**src/rtl/sha256_sched_ctrl_pkg.sv**
```systemverilog
// rtl/sha256_sched_ctrl_pkg.sv - shared state encoding, sizes and SHA-256 IV for the block sequencer
package sha256_pkg;

  localparam int ROUNDS = 64;
  localparam int RIDX_W = $clog2(ROUNDS);
  localparam logic [RIDX_W-1:0] LAST_ROUND = 6'd63;
  localparam int BLK_W = 512;

  // Initial hash value, also consumed by the compression datapath
  localparam logic [31:0] H0 = 32'h6a09e667;
  localparam logic [31:0] H1 = 32'hbb67ae85;
  localparam logic [31:0] H2 = 32'h3c6ef372;
  localparam logic [31:0] H3 = 32'ha54ff53a;
  localparam logic [31:0] H4 = 32'h510e527f;
  localparam logic [31:0] H5 = 32'h9b05688c;
  localparam logic [31:0] H6 = 32'h1f83d9ab;
  localparam logic [31:0] H7 = 32'h5be0cd19;

  typedef enum logic [2:0] {
    IDLE,
    LOAD,
    ROUND,
    ACCUM,
    DONE
  } state_t;

endpackage

```
**src/rtl/sha256_sched_ctrl_if.sv**
```systemverilog
// rtl/sha256_sched_ctrl_if.sv - padded-block handshake between block source and sequencer
interface sha256_sched_ctrl_if;
  import sha256_pkg::*;

  logic             blk_valid;
  logic             blk_ready;
  logic [BLK_W-1:0] blk_data;
  logic             blk_first;
  logic             blk_last;

  modport master (
    output blk_valid, blk_data, blk_first, blk_last,
    input  blk_ready
  );

  modport slave (
    input  blk_valid, blk_data, blk_first, blk_last,
    output blk_ready
  );

endinterface

```
**src/rtl/sha256_round_cnt.sv**
```systemverilog
// rtl/sha256_round_cnt.sv - round index counter with explicit 63->0 wrap
module sha256_round_cnt
  import sha256_pkg::*;
(
  input  logic              clk,
  input  logic              rst,
  input  logic              clr,
  input  logic              en,
  output logic [RIDX_W-1:0] idx,
  output logic              is_last
);

  assign is_last = (idx == LAST_ROUND);

  always_ff @(posedge clk) begin
    if (rst || clr) begin
      idx <= '0;
    end else if (en) begin
      idx <= is_last ? '0 : idx + 1'b1;
    end
  end

endmodule

```
**src/rtl/sha256_sched_ctrl.sv**
```systemverilog
// rtl/sha256_sched_ctrl.sv - SHA-256 per-block sequencer: load, 64 rounds, accumulate, digest
// Optional SHA_SCHED_STALL_EN adds a round_stall input that freezes the round index.
module sha256_sched_ctrl
  import sha256_pkg::*;
(
  input  logic                 clk,
  input  logic                 rst,
  sha256_sched_ctrl_if.slave   blk,
`ifdef SHA_SCHED_STALL_EN
  input  logic                 round_stall,
`endif
  output logic [BLK_W-1:0]     ms_data,
  output logic                 ms_load,
  output logic [RIDX_W-1:0]    round_idx,
  output logic                 round_en,
  output logic                 round_last,
  output logic                 hv_init,
  output logic                 hv_accum,
  output logic                 digest_valid,
  output logic                 busy
);

`ifndef SHA_SCHED_STALL_EN
  logic round_stall;
  assign round_stall = 1'b0;
`endif

  state_t state;
  logic   last_q;
  logic   cnt_last;

  // Ready and busy decode only the state register, so blk_valid never reaches blk_ready
  assign blk.blk_ready = (state == IDLE);
  assign busy          = (state != IDLE);
  assign round_en      = (state == ROUND) && !round_stall;
  assign round_last    = round_en && cnt_last;

  sha256_round_cnt u_round_cnt (
    .clk     (clk),
    .rst     (rst),
    .clr     (state != ROUND),
    .en      (round_en),
    .idx     (round_idx),
    .is_last (cnt_last)
  );

  always_ff @(posedge clk) begin
    if (rst) begin
      state        <= IDLE;
      ms_data      <= '0;
      last_q       <= 1'b0;
      ms_load      <= 1'b0;
      hv_init      <= 1'b0;
      hv_accum     <= 1'b0;
      digest_valid <= 1'b0;
    end else begin
      ms_load      <= 1'b0;
      hv_init      <= 1'b0;
      hv_accum     <= 1'b0;
      digest_valid <= 1'b0;
      case (state)
        IDLE: begin
          if (blk.blk_valid) begin
            ms_data <= blk.blk_data;
            last_q  <= blk.blk_last;
            ms_load <= 1'b1;
            hv_init <= blk.blk_first;
            state   <= LOAD;
          end
        end
        LOAD: state <= ROUND;
        ROUND: begin
          if (round_en && cnt_last) begin
            hv_accum <= 1'b1;
            state    <= ACCUM;
          end
        end
        ACCUM: begin
          if (last_q) begin
            digest_valid <= 1'b1;
            state        <= DONE;
          end else begin
            state <= IDLE;
          end
        end
        DONE:    state <= IDLE;
        default: state <= IDLE;
      endcase
    end
  end

endmodule

```
**src/flat_wrapper.sv**
```systemverilog
// flat-port wrapper written by rule: the top's interface ports become plain ports
module sha256_sched_ctrl_flat import sha256_pkg::*;
  (clk, rst, ms_data, ms_load, round_idx, round_en, round_last, hv_init, hv_accum, digest_valid, busy, blk_blk_valid, blk_blk_data, blk_blk_first, blk_blk_last, blk_blk_ready);
  sha256_sched_ctrl_if blk_i ();
  input  logic clk;
  input  logic rst;
  output logic [BLK_W-1:0] ms_data;
  output logic ms_load;
  output logic [RIDX_W-1:0] round_idx;
  output logic round_en;
  output logic round_last;
  output logic hv_init;
  output logic hv_accum;
  output logic digest_valid;
  output logic busy;
  input wire logic [$bits(blk_i.blk_valid)-1:0] blk_blk_valid;
  input wire logic [$bits(blk_i.blk_data)-1:0] blk_blk_data;
  input wire logic [$bits(blk_i.blk_first)-1:0] blk_blk_first;
  input wire logic [$bits(blk_i.blk_last)-1:0] blk_blk_last;
  output wire logic [$bits(blk_i.blk_ready)-1:0] blk_blk_ready;
  assign blk_i.blk_valid = blk_blk_valid;
  assign blk_i.blk_data = blk_blk_data;
  assign blk_i.blk_first = blk_blk_first;
  assign blk_i.blk_last = blk_blk_last;
  assign blk_blk_ready = blk_i.blk_ready;
  sha256_sched_ctrl u_core (.clk(clk), .rst(rst), .blk(blk_i), .ms_data(ms_data), .ms_load(ms_load), .round_idx(round_idx), .round_en(round_en), .round_last(round_last), .hv_init(hv_init), .hv_accum(hv_accum), .digest_valid(digest_valid), .busy(busy));
endmodule
```
**config.mk**
```make
export PLATFORM = ihp-sg13g2
export DESIGN_NAME = sha256_sched_ctrl_flat
export DESIGN_NICKNAME = d
export VERILOG_FILES = /design/src/rtl/sha256_sched_ctrl_pkg.sv /design/src/rtl/sha256_sched_ctrl_if.sv /design/src/rtl/sha256_round_cnt.sv /design/src/rtl/sha256_sched_ctrl.sv /design/src/flat_wrapper.sv
export SDC_FILE = /design/constraint.sdc
export NUM_CORES = 1
export LEC_CHECK = 0
export BUFFER_PORTS_ARGS = -buffer_cell sg13g2_buf_2
export CORE_AREA = 18 18 341 344
export DETAILED_ROUTE_END_ITERATION = 10
export DIE_AREA = 0 0 359 362
export GPL_ROUTABILITY_DRIVEN = 0
export PLACE_DENSITY = 0.81
export SYNTH_ARGS = -nofsm -noshare
export SYNTH_HDL_FRONTEND = slang
export SYNTH_SLANG_ARGS = --single-unit
export TNS_END_PERCENT = 30
```
**constraint.sdc**
```tcl
create_clock -name clk -period 1.9 [get_ports clk]
set_input_delay 0 -clock clk [delete_from_list [all_inputs] [get_ports clk]]
set_output_delay 0 -clock clk [all_outputs]
set_load 0.005 [all_outputs]
```
## After elaboration in Yosys (flattened, before gate mapping)

Index checks and enable logic that the tools add are counted.

- Bits in registers: 526
- Bits of input ports: 517
- Output and inout port bits: 526
- Word-level logic and storage cells: 38

- Add/subtract/negate cells: 1
- Equality and inequality tests: 7
- Reduce and logical (&&, ||, !) cells: 10
- Multiplexer cells: 8
- Bitwise operators: 4

Operators with widths:

| kind | number |
|---|---|
| case mux 3 bit (4 select lines) | 1 |
| two-way mux 3 bit | 3 |
| adder 6 x 1 -> 6 bit, second input constant | 1 |
| equality test 3 x 2 -> 1 bit, second input constant | 2 |
| equality test 6 bit, second input constant | 1 |
| two-way mux 6 bit | 1 |
| OR reduction 2 bit | 3 |
| inequality test 2 bit, second input constant | 2 |
| inverter 1 bit | 4 |
| AND reduction 2 bit | 2 |
| equality test 3 x 1 -> 1 bit, second input constant | 1 |
| logical NOT 3 bit | 1 |
| two-way mux 1 bit | 3 |
| inequality test 3 x 2 -> 1 bit, second input constant | 1 |
| nonzero test 3 bit | 1 |
| OR reduction 3 bit | 1 |
| logical AND 1 bit | 1 |
| logical OR 1 bit | 1 |

## Depth between registers and ports, before layout

Gate-level depths: netlist of the first run.

- Word-level depth: 4
- Mapped depth: 8
- Depth with buffers taken out: 3

## Hierarchy

A second synthesis of the first run with hierarchy kept.

- Cell total of the unflattened synthesis: 2286
- Area, all modules: 47727.8 um^2

Modules (own cells, without submodules):

| module | sequential area each (um^2) | area each (um^2) | instances | cells each |
|---|---|---|---|---|
| sha256_sched_ctrl | 25474.2 | 47199.8 | 1 | 2256 |
| sha256_round_cnt | 293.9 | 528.0 | 1 | 30 |

## Least setup slack after synthesis of the first run

OpenSTA, ideal clock, no wires.

- Path type: register to register
- From: reg u_core.state[2]
- To: reg u_core.ms_data[265]
- Data required time: 1778 ps
- Path buffers: 5
- Period minus slack after synthesis: 1111 ps
- Data arrival time: 989 ps
- Path slack: 789 ps
- Cell stages (with the launch flop): 9
- Setup time: 122 ps
- Cells stage by stage: dfrbpq_1 -> buf_8 -> nor3_2 -> and2_1 -> buf_8 -> buf_16 -> buf_16 -> buf_16 -> mux2_1

- Longest elaborated chain between the ends: 2

Ends and longest elaborated chain:

| item | RTL line | source |
|---|---|---|
| from (decl) | sha256_sched_ctrl.sv:28 | `state_t state;` |
| from (signal assigned) | sha256_sched_ctrl.sv:49 | `state <= IDLE;` |
| from (signal assigned) | sha256_sched_ctrl.sv:68 | `state <= LOAD;` |
| from (signal assigned) | sha256_sched_ctrl.sv:71 | `LOAD: state <= ROUND;` |
| logical NOT 3 bit | - |  |
| named net blk_blk_ready | flat_wrapper.sv:20 | `output wire logic [$bits(blk_i.blk_ready)-1:0] blk_blk_ready;` |
| AND reduction 2 bit (no source line) | - |  |
| to (signal assigned) | sha256_sched_ctrl.sv:64 | `ms_data <= blk.blk_data;` |
| to (decl) | sha256_sched_ctrl.sv:12 | `output logic [BLK_W-1:0] ms_data,` |

The timed path passes the listed nets, and every way through them passes these cells.
A chain may end at the register's enable or synchronous reset.

## Worst setup path in the final report of the first run

- From: reg u_core.state[2]
- To: reg u_core.ms_data[488]

- Longest elaborated chain between the ends: 2

Ends and longest elaborated chain:

| item | RTL line | source |
|---|---|---|
| logical NOT 3 bit | sha256_sched_ctrl.sv:61 | `case (state)` |
| AND reduction 2 bit (no source line) | - |  |

Every way passes these cells.

==> results.txt, run 1 <==
Pins over their fanout limit - 1
Setup TNS - 0 ns
Count leader, synth - nor2b_1
Avg WL per Cell - 38.1 um
First-pass GRT wire length - 240000 um
Tapcells inserted - 0
Worst VDD drop - 11.8 mV
Crit path max-delay family - buffers and inverters
# H-tree levels - 4
Fmax - 595 MHz
CP peak stage delay - 0.29 ns
Worst setup SP type - register
Dpl ws - 0.187 ns
Min-Delay Path Class - in -> reg
Share of layout cells above drive strength 1 - 0.264
Clock Path Buffers - 3
PortBufs - 1042
Critical Path AT - 1.89 ns
Vias per std cell - 5.73
Max Slew Vio Count - 0
Worst Path Required - 2.11 ns
Vias in the first global route - 26400
Ant diodes - 0
Depth of the most critical reg-to-reg path - 8
CTS tree - built
Clock root buffer - buf_16
Cts repair resizes - 0
Pwr Density - 439 mW/mm^2
Initial Utilization - 0.455
Synth top cells by count - nor2b_1 (1026), dfrbpq_1 (526), mux2_1 (513), buf_1 (89), buf_8 (34)
Vias post-DR - 26200
Die area - 0.130 mm^2
Initial antenna violation count - 0
IO Pins - 1043
Area share of the largest cell type after synthesis - 0.540
Metal2 wire length - 81800 um
Die width - 359 um
Hold depth - 5
Routed Antenna Nets - 0
Status - finished with violations
Crit end category - register
Fin crit share - 0.884
Synth-to-Final Area Change - 53.9%
Drt pass-1 iters - 4
Fill count - 3844
Worst path most repeated cell - buf_8
Core Area - 0.105 mm^2
Num CTS Buffers - 83
Max-slew headroom - 0.863
Residual DRC - 0
Rows - 86
Sinks on Clock Net - 526
Tmin final - 1.68 ns
Final layout net count - 5075
Seq/Total Area, Yosys - 0.540
Crit Path Class - reg -> reg
CP max-delay cell - and2_1
RSZ-0062 raised after global routing - false
Syn. warnings - 1
Post-synthesis cell area - 0.0477 mm^2
Detail Placement HPWL - 114000 um
Crit Path Max Fanout - 8
Final worst slack - 0.220 ns
Crit path depth - 8
Mean post-synth cell area - 20.9 um^2
Final Non-Filler Cells - 4571
Post-Syn Instances - 2284
Top post-synthesis cells by area - dfrbpq_1 (54%), mux2_1 (20%), nor2b_1 (20%)
Leak pwr - 2.80 uW
Wire length on Metal4 - 13200 um
Die height - 362 um
Synth cell types - 22
Violated checks - fanout limit
Reg clk slew, reported paths - 0.03 ns
Setup Viol. Count Final - 0
Largest net degree at the start of global routing - 17
Cell taking the most area after synthesis - dfrbpq_1
Post-Route WL - 174000 um
Setup Buffers After CTS - 0
Worst Skew - 0.00894 ns
Drt first-iter violations - 2227
Tightest Pin Transition - 0.343 ns
Insertion delay to the later sink of the worst-skew pair - 0.34 ns
CP bufs+invs - 5
Metal3 routed WL - 78500 um
Gr usage total - 0.167
Register bit count reported by yosys - 526
Final hold viol count - 0
Most used DFF post-synth - dfrbpq_1
Max-cap violations - 0
CP Cell Sequence - nor3_2 -> and2_1 -> buf_8 -> buf_2 -> buf_8 -> buf_1 -> buf_8 -> mux2_1
Total global routing overflow - 0
Placed cells - 3957
-- through the flow --
stage | util | cell area (um^2) | hold slack (ns) | total power, uW
after floorplan | - | 51500 | 0.0839 | 18800
after global routing | 0.700 | 73400 | 0.0758 | 32800
final | 0.700 | 73400 | 0.120 | 32200
after global placement | 0.578 | 60600 | 0.163 | 20100
after detailed placement | 0.578 | 60600 | 0.175 | 20100
after CTS | 0.700 | 73400 | 0.0477 | 31700
-- cell families (layout without fill, tap and decap cells) --
kind of cell / after synthesis / count (layout) / synth area share
muxes: 513 / 513 / 0.195
DFF: 526 / 526 / 0.540
other: 1 / 526 / 0.000152
xor gates and xnor gates: 5 / 5 / 0.00152
buffers and inverters: 187 / 1949 / 0.0630
and+or+nand+nor: 1049 / 1049 / 0.199
AOI/OAI and AO/OA: 3 / 3 / 0.000647
-- area by class of cell --
cell class | count | area, um^2 | share of cell area
clock buffer | 97 | 4400 | 0.0599
clock inverter | 1 | 7.26 | 0.0000989
inverter | 6 | 32.7 | 0.000445
multi-input combinational | 1570 | 18900 | 0.258
sequential | 526 | 25800 | 0.351
tie | 526 | 3820 | 0.0520
timing repair buffer | 1845 | 20500 | 0.279
-- what timing repair did --
action,in CTS,in global routing
hold buffers,516,0
setup endpoints to repair,0,0
endpoints found under the hold margin,516,0
-- state kept, by name, summed over array words and instances (netlist names) --
register / cells
u_core.hv_accum: 1
u_core.digest_valid: 1
u_core.u_round_cnt.idx: 6
u_core.ms_load: 1
u_core.last_q: 1
u_core.state: 3
u_core.hv_init: 1
u_core.ms_data: 512
-- worst reg2reg max path, stage by stage, from the launching register on --
cell and delay, ns:
dfrbpq_1 0.22, nor3_2 0.15, and2_1 0.29, buf_8 0.17
buf_2 0.13, buf_8 0.09, buf_1 0.23, buf_8 0.14
mux2_1 0.15
-- final timing paths --
kind / startpoint / endpoint / slack, ns
worst max register to register: u_core.state[2] / u_core.ms_data[488] / 0.22
worst min register to register: u_core.last_q / u_core.digest_valid / 0.30
worst min-delay path: rst / u_core.ms_data[161] / 0.12
worst max-delay path: u_core.state[2] / u_core.ms_data[488] / 0.22
-- power breakdown --
part / total, uW / switching, uW / internal, uW
registers: 16500 / 383 / 16100
logic: 4640 / 1890 / 2750
clock network: 11100 / 3730 / 7410
total: 32200 / 6000 / 26200
-- layout by cell type, fill, tap and decap left out --
cell type      Yosys  routed
nor3_1             3       3
buf_16            26      97
xor2_1             2       2
and2_1             1       1
nand3_1            6       6
dlygate4sd3_1      0     516
nor3_2             1       1
a21oi_1            1       1
dfrbpq_1         526     526
tiehi              1     526
nor2b_1         1026    1026
xnor2_1            3       3
mux2_1           513     513
and4_1             1       1
buf_2             22    1078
a21o_1             1       1
inv_2              0       1
o21ai_1            1       1
inv_1              6       6
buf_8             34      26
nor2_1             9       9
buf_1             89     222
buf_4             10       3
nand2_1            2       2
-- routing by layer --
metal	vias to the layer above	share of wire	GRT usage
Metal3	1593	0.45	0.267
Metal1	11800	-	-
Metal4	49	0.076	0.0193
Metal5	-	0.0029	0.000846
Metal2	12700	0.47	0.395
Power figures use the tool's default switching activity.
==> inputs of run 2 (changes only) <==
--- a/config.mk
+++ b/config.mk
@@ -8,7 +8,7 @@
 export BUFFER_PORTS_ARGS = -buffer_cell sg13g2_buf_2
-export CORE_AREA = 18 18 341 344
+export CORE_ASPECT_RATIO = 0.9
+export CORE_UTILIZATION = 30
 export DETAILED_ROUTE_END_ITERATION = 10
-export DIE_AREA = 0 0 359 362
 export GPL_ROUTABILITY_DRIVEN = 0
-export PLACE_DENSITY = 0.81
+export PLACE_DENSITY = 0.58
 export SYNTH_ARGS = -nofsm -noshare
==> constraint.sdc (replaced) <==
create_clock -name clk -period 1.9 [get_ports clk]
set_input_delay 0.19 -clock clk [delete_from_list [all_inputs] [get_ports clk]]
set_output_delay 0.19 -clock clk [all_outputs]
set_load 0.005 [all_outputs]
==> run 2 against run 1 <==
Compared with the run above: the run still ends with fanout limit unresolved; critical path type unchanged; clock skew fell by 0.0029 ns; critical path depth fell by 1; sequential power barely moved.
==> results.txt, run 2 (synthesis results as in run 1) <==
Detail Placement HPWL - 114000 um (about the same)
Final Non-Filler Cells - 4113 (was 4571)
Hold depth - 3 (was 5)
Die area - 0.188 mm^2 (was 0.130 mm^2)
Routed Antenna Nets - 0 (unchanged)
Rows - 99 (was 86)
FF-to-FF End - u_core.ms_data[70] (was u_core.ms_data[488])
R2r setup slk - 0.43 ns (was 0.22 ns)
Setup Buffers After CTS - 0 (unchanged)
First-pass GRT wire length - 185000 um (was 240000 um)
Post-Route WL - 134000 um (was 174000 um)
Design area - 0.0656 mm^2 (was 0.0734 mm^2)
Crit end category - register (unchanged)
Commonest non-fill, non-tap cells in the layout - buf_2 (1071), nor2b_1 (1026), dfrbpq_1 (526), tiehi (526), mux2_1 (513) (was buf_2 (1078), nor2b_1 (1026), dfrbpq_1 (526), tiehi (526), dlygate4sd3_1 (516))
Most common cell after layout, fill and taps aside - buf_2 (unchanged)
Worst setup SP type - register (unchanged)
Insertion delay to the later sink of the worst-skew pair - 0.34 ns (about the same)
CP max-delay cell - dfrbpq_1 (was and2_1)
Leak pwr - 6.15 uW (was 2.80 uW)
Fmax - 679 MHz (was 595 MHz)
Hold wc startpoint - blk_blk_data[124] (was rst)
Setup Viol. Count Final - 0 (unchanged)
CTS tree - built (unchanged)
Placed cells - 3967 (was 3957)
Violated checks - fanout limit (unchanged)
Number of flip-flops in the largest register - 512 (unchanged)
Status - finished with violations (unchanged)
Worst path most repeated cell - buf_2 (was buf_8)
Max-slew headroom - 0.874 (was 0.863)
Drt first-iter violations - 792 (was 2227)
# H-tree levels - 4 (unchanged)
Reg clk slew, reported paths - 0.03 ns (about the same)
Share of layout cells above drive strength 1 - 0.288 (was 0.264)
CP peak stage delay - 0.21 ns (was 0.29 ns)
Worst Path Required - 2.12 ns (was 2.11 ns)
Final layout net count - 4617 (was 5075)
PortBufs - 1042 (unchanged)
Worst Skew - 0.00602 ns (was 0.00894 ns)
Num CTS Buffers - 83 (unchanged)
Synth-to-Final Area Change - 37.5% (was 53.9%)
Worst hold slack - 0.107 ns (was 0.120 ns)
Fin crit share - 0.775 (was 0.884)
RSZ-0062 raised after global routing - false (unchanged)
Initial antenna violation count - 0 (unchanged)
Vias post-DR - 20000 (was 26200)
Vias per std cell - 4.86 (was 5.73)
Cts repair resizes - 0 (unchanged)
Setup TNS - 0 ns (unchanged)
Initial Utilization - 0.303 (was 0.455)
Final hold viol count - 0 (unchanged)
Crit Path Class - reg -> reg (unchanged)
Tapcells inserted - 0 (unchanged)
Sinks on Clock Net - 526 (unchanged)
Total global routing overflow - 0 (unchanged)
Vias in the first global route - 22200 (was 26400)
Placed cell area - 0.0604 mm^2 (was 0.0606 mm^2)
Crit Path Max Fanout - 8 (unchanged)
Clock Path Buffers - 3 (unchanged)
Ant diodes - 0 (unchanged)
Drt pass-1 iters - 4 (unchanged)
Largest Register - u_core.ms_data (unchanged)
Core Area - 0.157 mm^2 (was 0.105 mm^2)
Pwr Density - 474 mW/mm^2 (was 439 mW/mm^2)
Largest net degree at the start of global routing - 17 (unchanged)
Depth of the most critical reg-to-reg path - 7 (was 8)
Hold EP - u_core.ms_data[124] (was u_core.ms_data[161])
Max-cap violations - 0 (unchanged)
Top flop regs - u_core.ms_data x512, u_core.u_round_cnt.idx x6, u_core.state x3 (unchanged)
Die height - 413 um (was 362 um)
Gr usage total - 0.0894 (was 0.167)
Tightest Pin Transition - 0.316 ns (was 0.343 ns)
R2R Path Start - u_core.state[2] (unchanged)
Worst VDD drop - 6.20 mV (was 11.8 mV)
Clock root buffer - buf_16 (unchanged)
Min-Delay Path Class - in -> reg (unchanged)
IO Pins - 1043 (unchanged)
CP Cell Sequence - nor3_2 -> and2_1 -> buf_8 -> buf_2 -> buf_2 -> buf_1 -> mux2_1 (was nor3_2 -> and2_1 -> buf_8 -> buf_2 -> buf_8 -> buf_1 -> buf_8 -> mux2_1)
Pins over their fanout limit - 1 (unchanged)
Tmin final - 1.47 ns (was 1.68 ns)
Residual DRC - 0 (unchanged)
Die width - 455 um (was 359 um)
Avg WL per Cell - 32.7 um (was 38.1 um)
Critical Path AT - 1.69 ns (was 1.89 ns)
Max Slew Vio Count - 0 (unchanged)
==> run 2: stage by stage <==
stage / util / setup WS, ns / power, uW
global route: 0.417 / 0.301 / 32000
CTS: 0.417 / 0.366 / 31300
finish: 0.417 / 0.427 / 31100
global placement: 0.384 / 0.475 / 20100
floorplan: - / 0.789 / 18800
detailed placement: 0.384 / 0.406 / 20100
==> run 2: per-layer routing <==
metal	GRT usage	vias up	part of all wire	wire, um
Metal2	0.202	8952	0.51	68300
Metal3	0.158	150	0.48	64800
Metal4	0.000309	0	0.010	1350
Metal1	-	10900	-	-
Metal5	0	-	0	0
==> run 2: report_power, final <==
part	internal [uW]	switching, uW
registers	16100	283
clock network	7410	3660
logic	2180	1490
==> run 2: repair_timing <==
action                     in CTS  in global routing
setup endpoints to repair       0                  0
hold buffers                   46                  2
hold endpoints to repair       45                  2
==> run 2: worst max-delay path, delay by kind of cell (launching register included) <==
kind	cells	cell delay [ns]
flip-flops	1	0.21
AND/OR/NAND/NOR	2	0.33
multiplexers	1	0.21
buffers and inverters	4	0.60
==> run 2: final cells by class <==
class	instances	area [um^2]
multi-input combinational	1570	18900
clock buffer	97	4400
tie	526	3820
fill	9626	91600
timing repair buffer	1387	12600
sequential	526	25800
clock inverter	1	7.26
inverter	6	32.7
==> run 2: how the worst max path moves through the flow <==
stage | to | start | cells after the start | slack (ns)
floorplan | u_core.ms_data[265] | u_core.state[2] | 8 | 0.79
global placement | u_core.ms_data[302] | rst | 7 | 0.47
detailed placement | u_core.ms_data[3] | u_core.state[2] | 7 | 0.41
CTS | u_core.ms_data[70] | u_core.state[2] | 7 | 0.37
global route | u_core.ms_data[68] | u_core.state[2] | 7 | 0.30
finish | u_core.ms_data[70] | u_core.state[2] | 7 | 0.43
==> inputs of run 3 (changes only) <==
- ABC_AREA: not set -> 1
- PLACE_DENSITY: 0.58 -> 0.62
- clock period: 1.9 -> 1.2 ns (I/O delays scaled with it)
==> run 3 against run 2 <==
Compared with the run above: the flow finishes with violations (fanout limit, setup timing); sequential power up 60%; clock power grew 58%; synthesized cell count fell by 0.22%; non-clock buffer count increased by 563; maximum frequency increased by 18%; highest routed layer is now Metal5.
==> results.txt, run 3 <==
FF-to-FF End - u_core.ms_data[239] (was u_core.ms_data[70])
Max-slew headroom - 0.913 (was 0.874)
First-pass GRT wire length - 196000 um (was 185000 um)
Post-Syn Instances - 2279 (was 2284)
Syn. warnings - 1 (unchanged)
Max-cap violations - 0 (unchanged)
Clock Path Buffers - 3 (unchanged)
Placed cell area - 0.0551 mm^2 (was 0.0604 mm^2)
Setup TNS - -0.506 ns (was 0 ns)
Fmax - 801 MHz (was 679 MHz)
Hold depth - 3 (unchanged)
Top post-synthesis cells by area - dfrbpq_1 (63%), a21oi_1 (11%), o21ai_1 (11%) (was dfrbpq_1 (54%), mux2_1 (20%), nor2b_1 (20%))
R2r setup slk - -0.05 ns (was 0.43 ns)
Register bit count reported by yosys - 526 (unchanged)
Storage element area - 0.0258 mm^2 (about the same)
Dpl ws - -0.166 ns (was 0.406 ns)
Main combinational cell family by area after synthesis - compound AO/OA/AOI/OAI gates (was simple AND/OR/NAND/NOR gates)
Worst Path Required - 1.41 ns (was 2.12 ns)
Tmin final - 1.25 ns (was 1.47 ns)
Compound-Gate Fraction of Synth Area - 0.229 (was 0.000647)
Synth cell types - 21 (was 22)
Largest Register - u_core.ms_data (unchanged)
Final layout net count - 5183 (was 4617)
Top flop regs - u_core.ms_data x512, u_core.u_round_cnt.idx x6, u_core.state x3 (unchanged)
Number of flip-flops in the largest register - 512 (unchanged)
Simple-gate share of the synthesized area - 0.00691 (was 0.199)
Worst VDD drop - 10.9 mV (was 6.20 mV)
Metal2 wire length - 73900 um (was 68300 um)
Crit Path Class - reg -> reg (unchanged)
Post-Route WL - 140000 um (was 134000 um)
Synth top cells by count - dfrbpq_1 (526), inv_1 (519), a21oi_1 (514), o21ai_1 (513), buf_4 (70) (was nor2b_1 (1026), dfrbpq_1 (526), mux2_1 (513), buf_1 (89), buf_8 (34))
Avg WL per Cell - 29.9 um (was 32.7 um)
PortBufs - 1042 (unchanged)
Vias per std cell - 5.22 (was 4.86)
Vias in the first global route - 24500 (was 22200)
Worst Skew - 0.00681 ns (was 0.00602 ns)
Residual DRC - 0 (unchanged)
Worst setup SP type - register (unchanged)
RSZ-0062 raised after global routing - true (was false)
Reg clk slew, reported paths - 0.03 ns (about the same)
Seq/Total Area, Yosys - 0.633 (was 0.540)
Multi-input logic area - 0.00970 mm^2 (was 0.0189 mm^2)
Status - finished with violations (unchanged)
Leak pwr - 4.74 uW (was 6.15 uW)
Setup Viol. Count Final - 27 (was 0)
Total global routing overflow - 0 (unchanged)
Count leader, synth - dfrbpq_1 (was nor2b_1)
Crit end category - register (unchanged)
Tapcells inserted - 0 (unchanged)
Gr usage total - 0.106 (was 0.0894)
Most common cell after layout, fill and taps aside - buf_2 (unchanged)
Pwr Total - 50400 uW (was 31100 uW)
# H-tree levels - 4 (unchanged)
Synth-to-Final Area Change - 71.8% (was 37.5%)
Sinks on Clock Net - 526 (unchanged)
Drt first-iter violations - 1760 (was 792)
Final worst slack - -0.0482 ns (was 0.427 ns)
Die width - 423 um (was 455 um)
IO Pins - 1043 (unchanged)
Largest net degree at the start of global routing - 17 (unchanged)
Mean post-synth cell area - 17.9 um^2 (was 20.9 um^2)
Vias post-DR - 24400 (was 20000)
Area share of the largest cell type after synthesis - 0.633 (was 0.540)
Most used DFF post-synth - dfrbpq_1 (unchanged)
Detail Placement HPWL - 105000 um (was 114000 um)
Pins over their fanout limit - 1 (unchanged)
Hold EP - u_core.ms_data[456] (was u_core.ms_data[124])
Crit Path Max Fanout - 8 (unchanged)
Commonest non-fill, non-tap cells in the layout - buf_2 (1117), tiehi (526), dfrbpq_1 (524), inv_1 (517), o21ai_1 (513) (was buf_2 (1071), nor2b_1 (1026), dfrbpq_1 (526), tiehi (526), mux2_1 (513))
Fin crit share - 1.04 (was 0.775)
Violated checks - fanout limit, setup timing (was fanout limit)
R2R Path Start - u_core.state[1] (was u_core.state[2])
Tightest Pin Transition - 0.218 ns (was 0.316 ns)
Post-synthesis mux area share - 0 (was 0.195)
Crit path launch - u_core.state[1] (was u_core.state[2])
Initial Utilization - 0.302 (was 0.303)
Core Area - 0.135 mm^2 (was 0.157 mm^2)
Drt pass-1 iters - 5 (was 4)
Die height - 384 um (was 413 um)
Max Slew Vio Count - 0 (unchanged)
Insertion delay to the later sink of the worst-skew pair - 0.34 ns (about the same)
Pwr Density - 721 mW/mm^2 (was 474 mW/mm^2)
Num CTS Buffers - 83 (unchanged)
Placed cells - 4030 (was 3967)
Routed Antenna Nets - 0 (unchanged)
Fill count - 7205 (was 9626)
Post-synthesis cell area - 0.0407 mm^2 (was 0.0477 mm^2)
Hold wc startpoint - blk_blk_data[456] (was blk_blk_data[124])
Post-synthesis xor/xnor area fraction - 0 (was 0.00152)
Depth of the most critical reg-to-reg path - 12 (was 7)
Critical Path AT - 1.45 ns (was 1.69 ns)
Die area - 0.163 mm^2 (was 0.188 mm^2)
Ant diodes - 0 (unchanged)
Initial antenna violation count - 0 (unchanged)
Metal3 routed WL - 58900 um (was 64800 um)
Final Non-Filler Cells - 4679 (was 4113)
Rows - 92 (was 99)
Share of layout cells above drive strength 1 - 0.299 (was 0.288)
Final hold viol count - 0 (unchanged)
CTS tree - built (unchanged)
Design area - 0.0699 mm^2 (was 0.0656 mm^2)
Wire length on Metal4 - 6930 um (was 1350 um)
Min-Delay Path Class - in -> reg (unchanged)
Clock root buffer - buf_16 (unchanged)
Cell taking the most area after synthesis - dfrbpq_1 (unchanged)
-- run 3: changes by cell type after synthesis, moves of 9 or more --
cell	previous run	this run
inv_1	6	519
a21oi_1	1	514
buf_4	10	70
buf_2	22	13
buf_16	26	4
nor2b_1	1026	0
mux2_1	513	0
buf_1	89	52
o21ai_1	1	513
-- run 3: cell families (layout without fill, tap and decap cells) --
group / count (synthesis) / after routing
buffers and inverters: 694 / 2569
flip-flops: 526 / 526
AO/OA/AOI/OAI: 1027 / 1027
other: 1 / 526
AND/OR/NAND/NOR: 31 / 31
-- run 3: layout make-up --
cell class                 instances  share of cell area
inverter                         521              0.0407
timing repair buffer            1950               0.334
clock inverter                     1            0.000104
multi-input combinational       1058               0.139
tie                              526              0.0546
sequential                       526               0.369
clock buffer                      97              0.0629
-- run 3: critical path: stages, from the launching register on --
cell and delay [ns]:
dfrbpq_1 0.17, buf_1 0.07, nor2_2 0.06, nand2_2 0.06, inv_2 0.04, nand2_2 0.08, buf_8 0.11, buf_16 0.08
buf_16 0.08, buf_8 0.09, buf_8 0.08, o21ai_1 0.14, a21oi_1 0.06
-- run 3: what timing repair did --
item,4_1_cts,5_1_grt
setup endpoints to repair,226,444
hold buffers,510,0
setup buffers,17,31
endpoints found under the hold margin,514,0
pin swaps,9,47
gates resized for setup,82,142
-- run 3: stage by stage --
stage | util | hold slack [ns]
final | 0.518 | 0.0610
after CTS | 0.507 | 0.000206
after detailed placement | 0.408 | 0.275
after floorplan | - | 0.211
after global placement | 0.408 | 0.272
after global routing | 0.518 | 0.000666
-- run 3: power breakdown --
part / switching, uW / internal (uW) / total, uW
clock: 5730 / 11700 / 17500
sequential: 564 / 25700 / 26200
combinational: 3120 / 3600 / 6710
total: 9410 / 41000 / 50400
-- run 3: how the worst max path moves through the flow --
stage | end | slack, ns | cells past startpoint
after floorplan | u_core.ms_data[176] | 0.23 | 10
after global routing | u_core.ms_data[239] | -0.15 | 12
after global placement | u_core.ms_data[303] | -0.04 | 10
final | u_core.ms_data[239] | -0.05 | 12
after CTS | round_last | -0.1 | 6
after detailed placement | u_core.ms_data[175] | -0.17 | 11
-- run 3: metal layers --
layer	share of wire	global-route usage	vias up
Metal2	0.53	0.265	11400
Metal5	0.0027	0.000776	-
Metal3	0.42	0.163	904
Metal1	-	-	12100
Metal4	0.049	0.00496	16
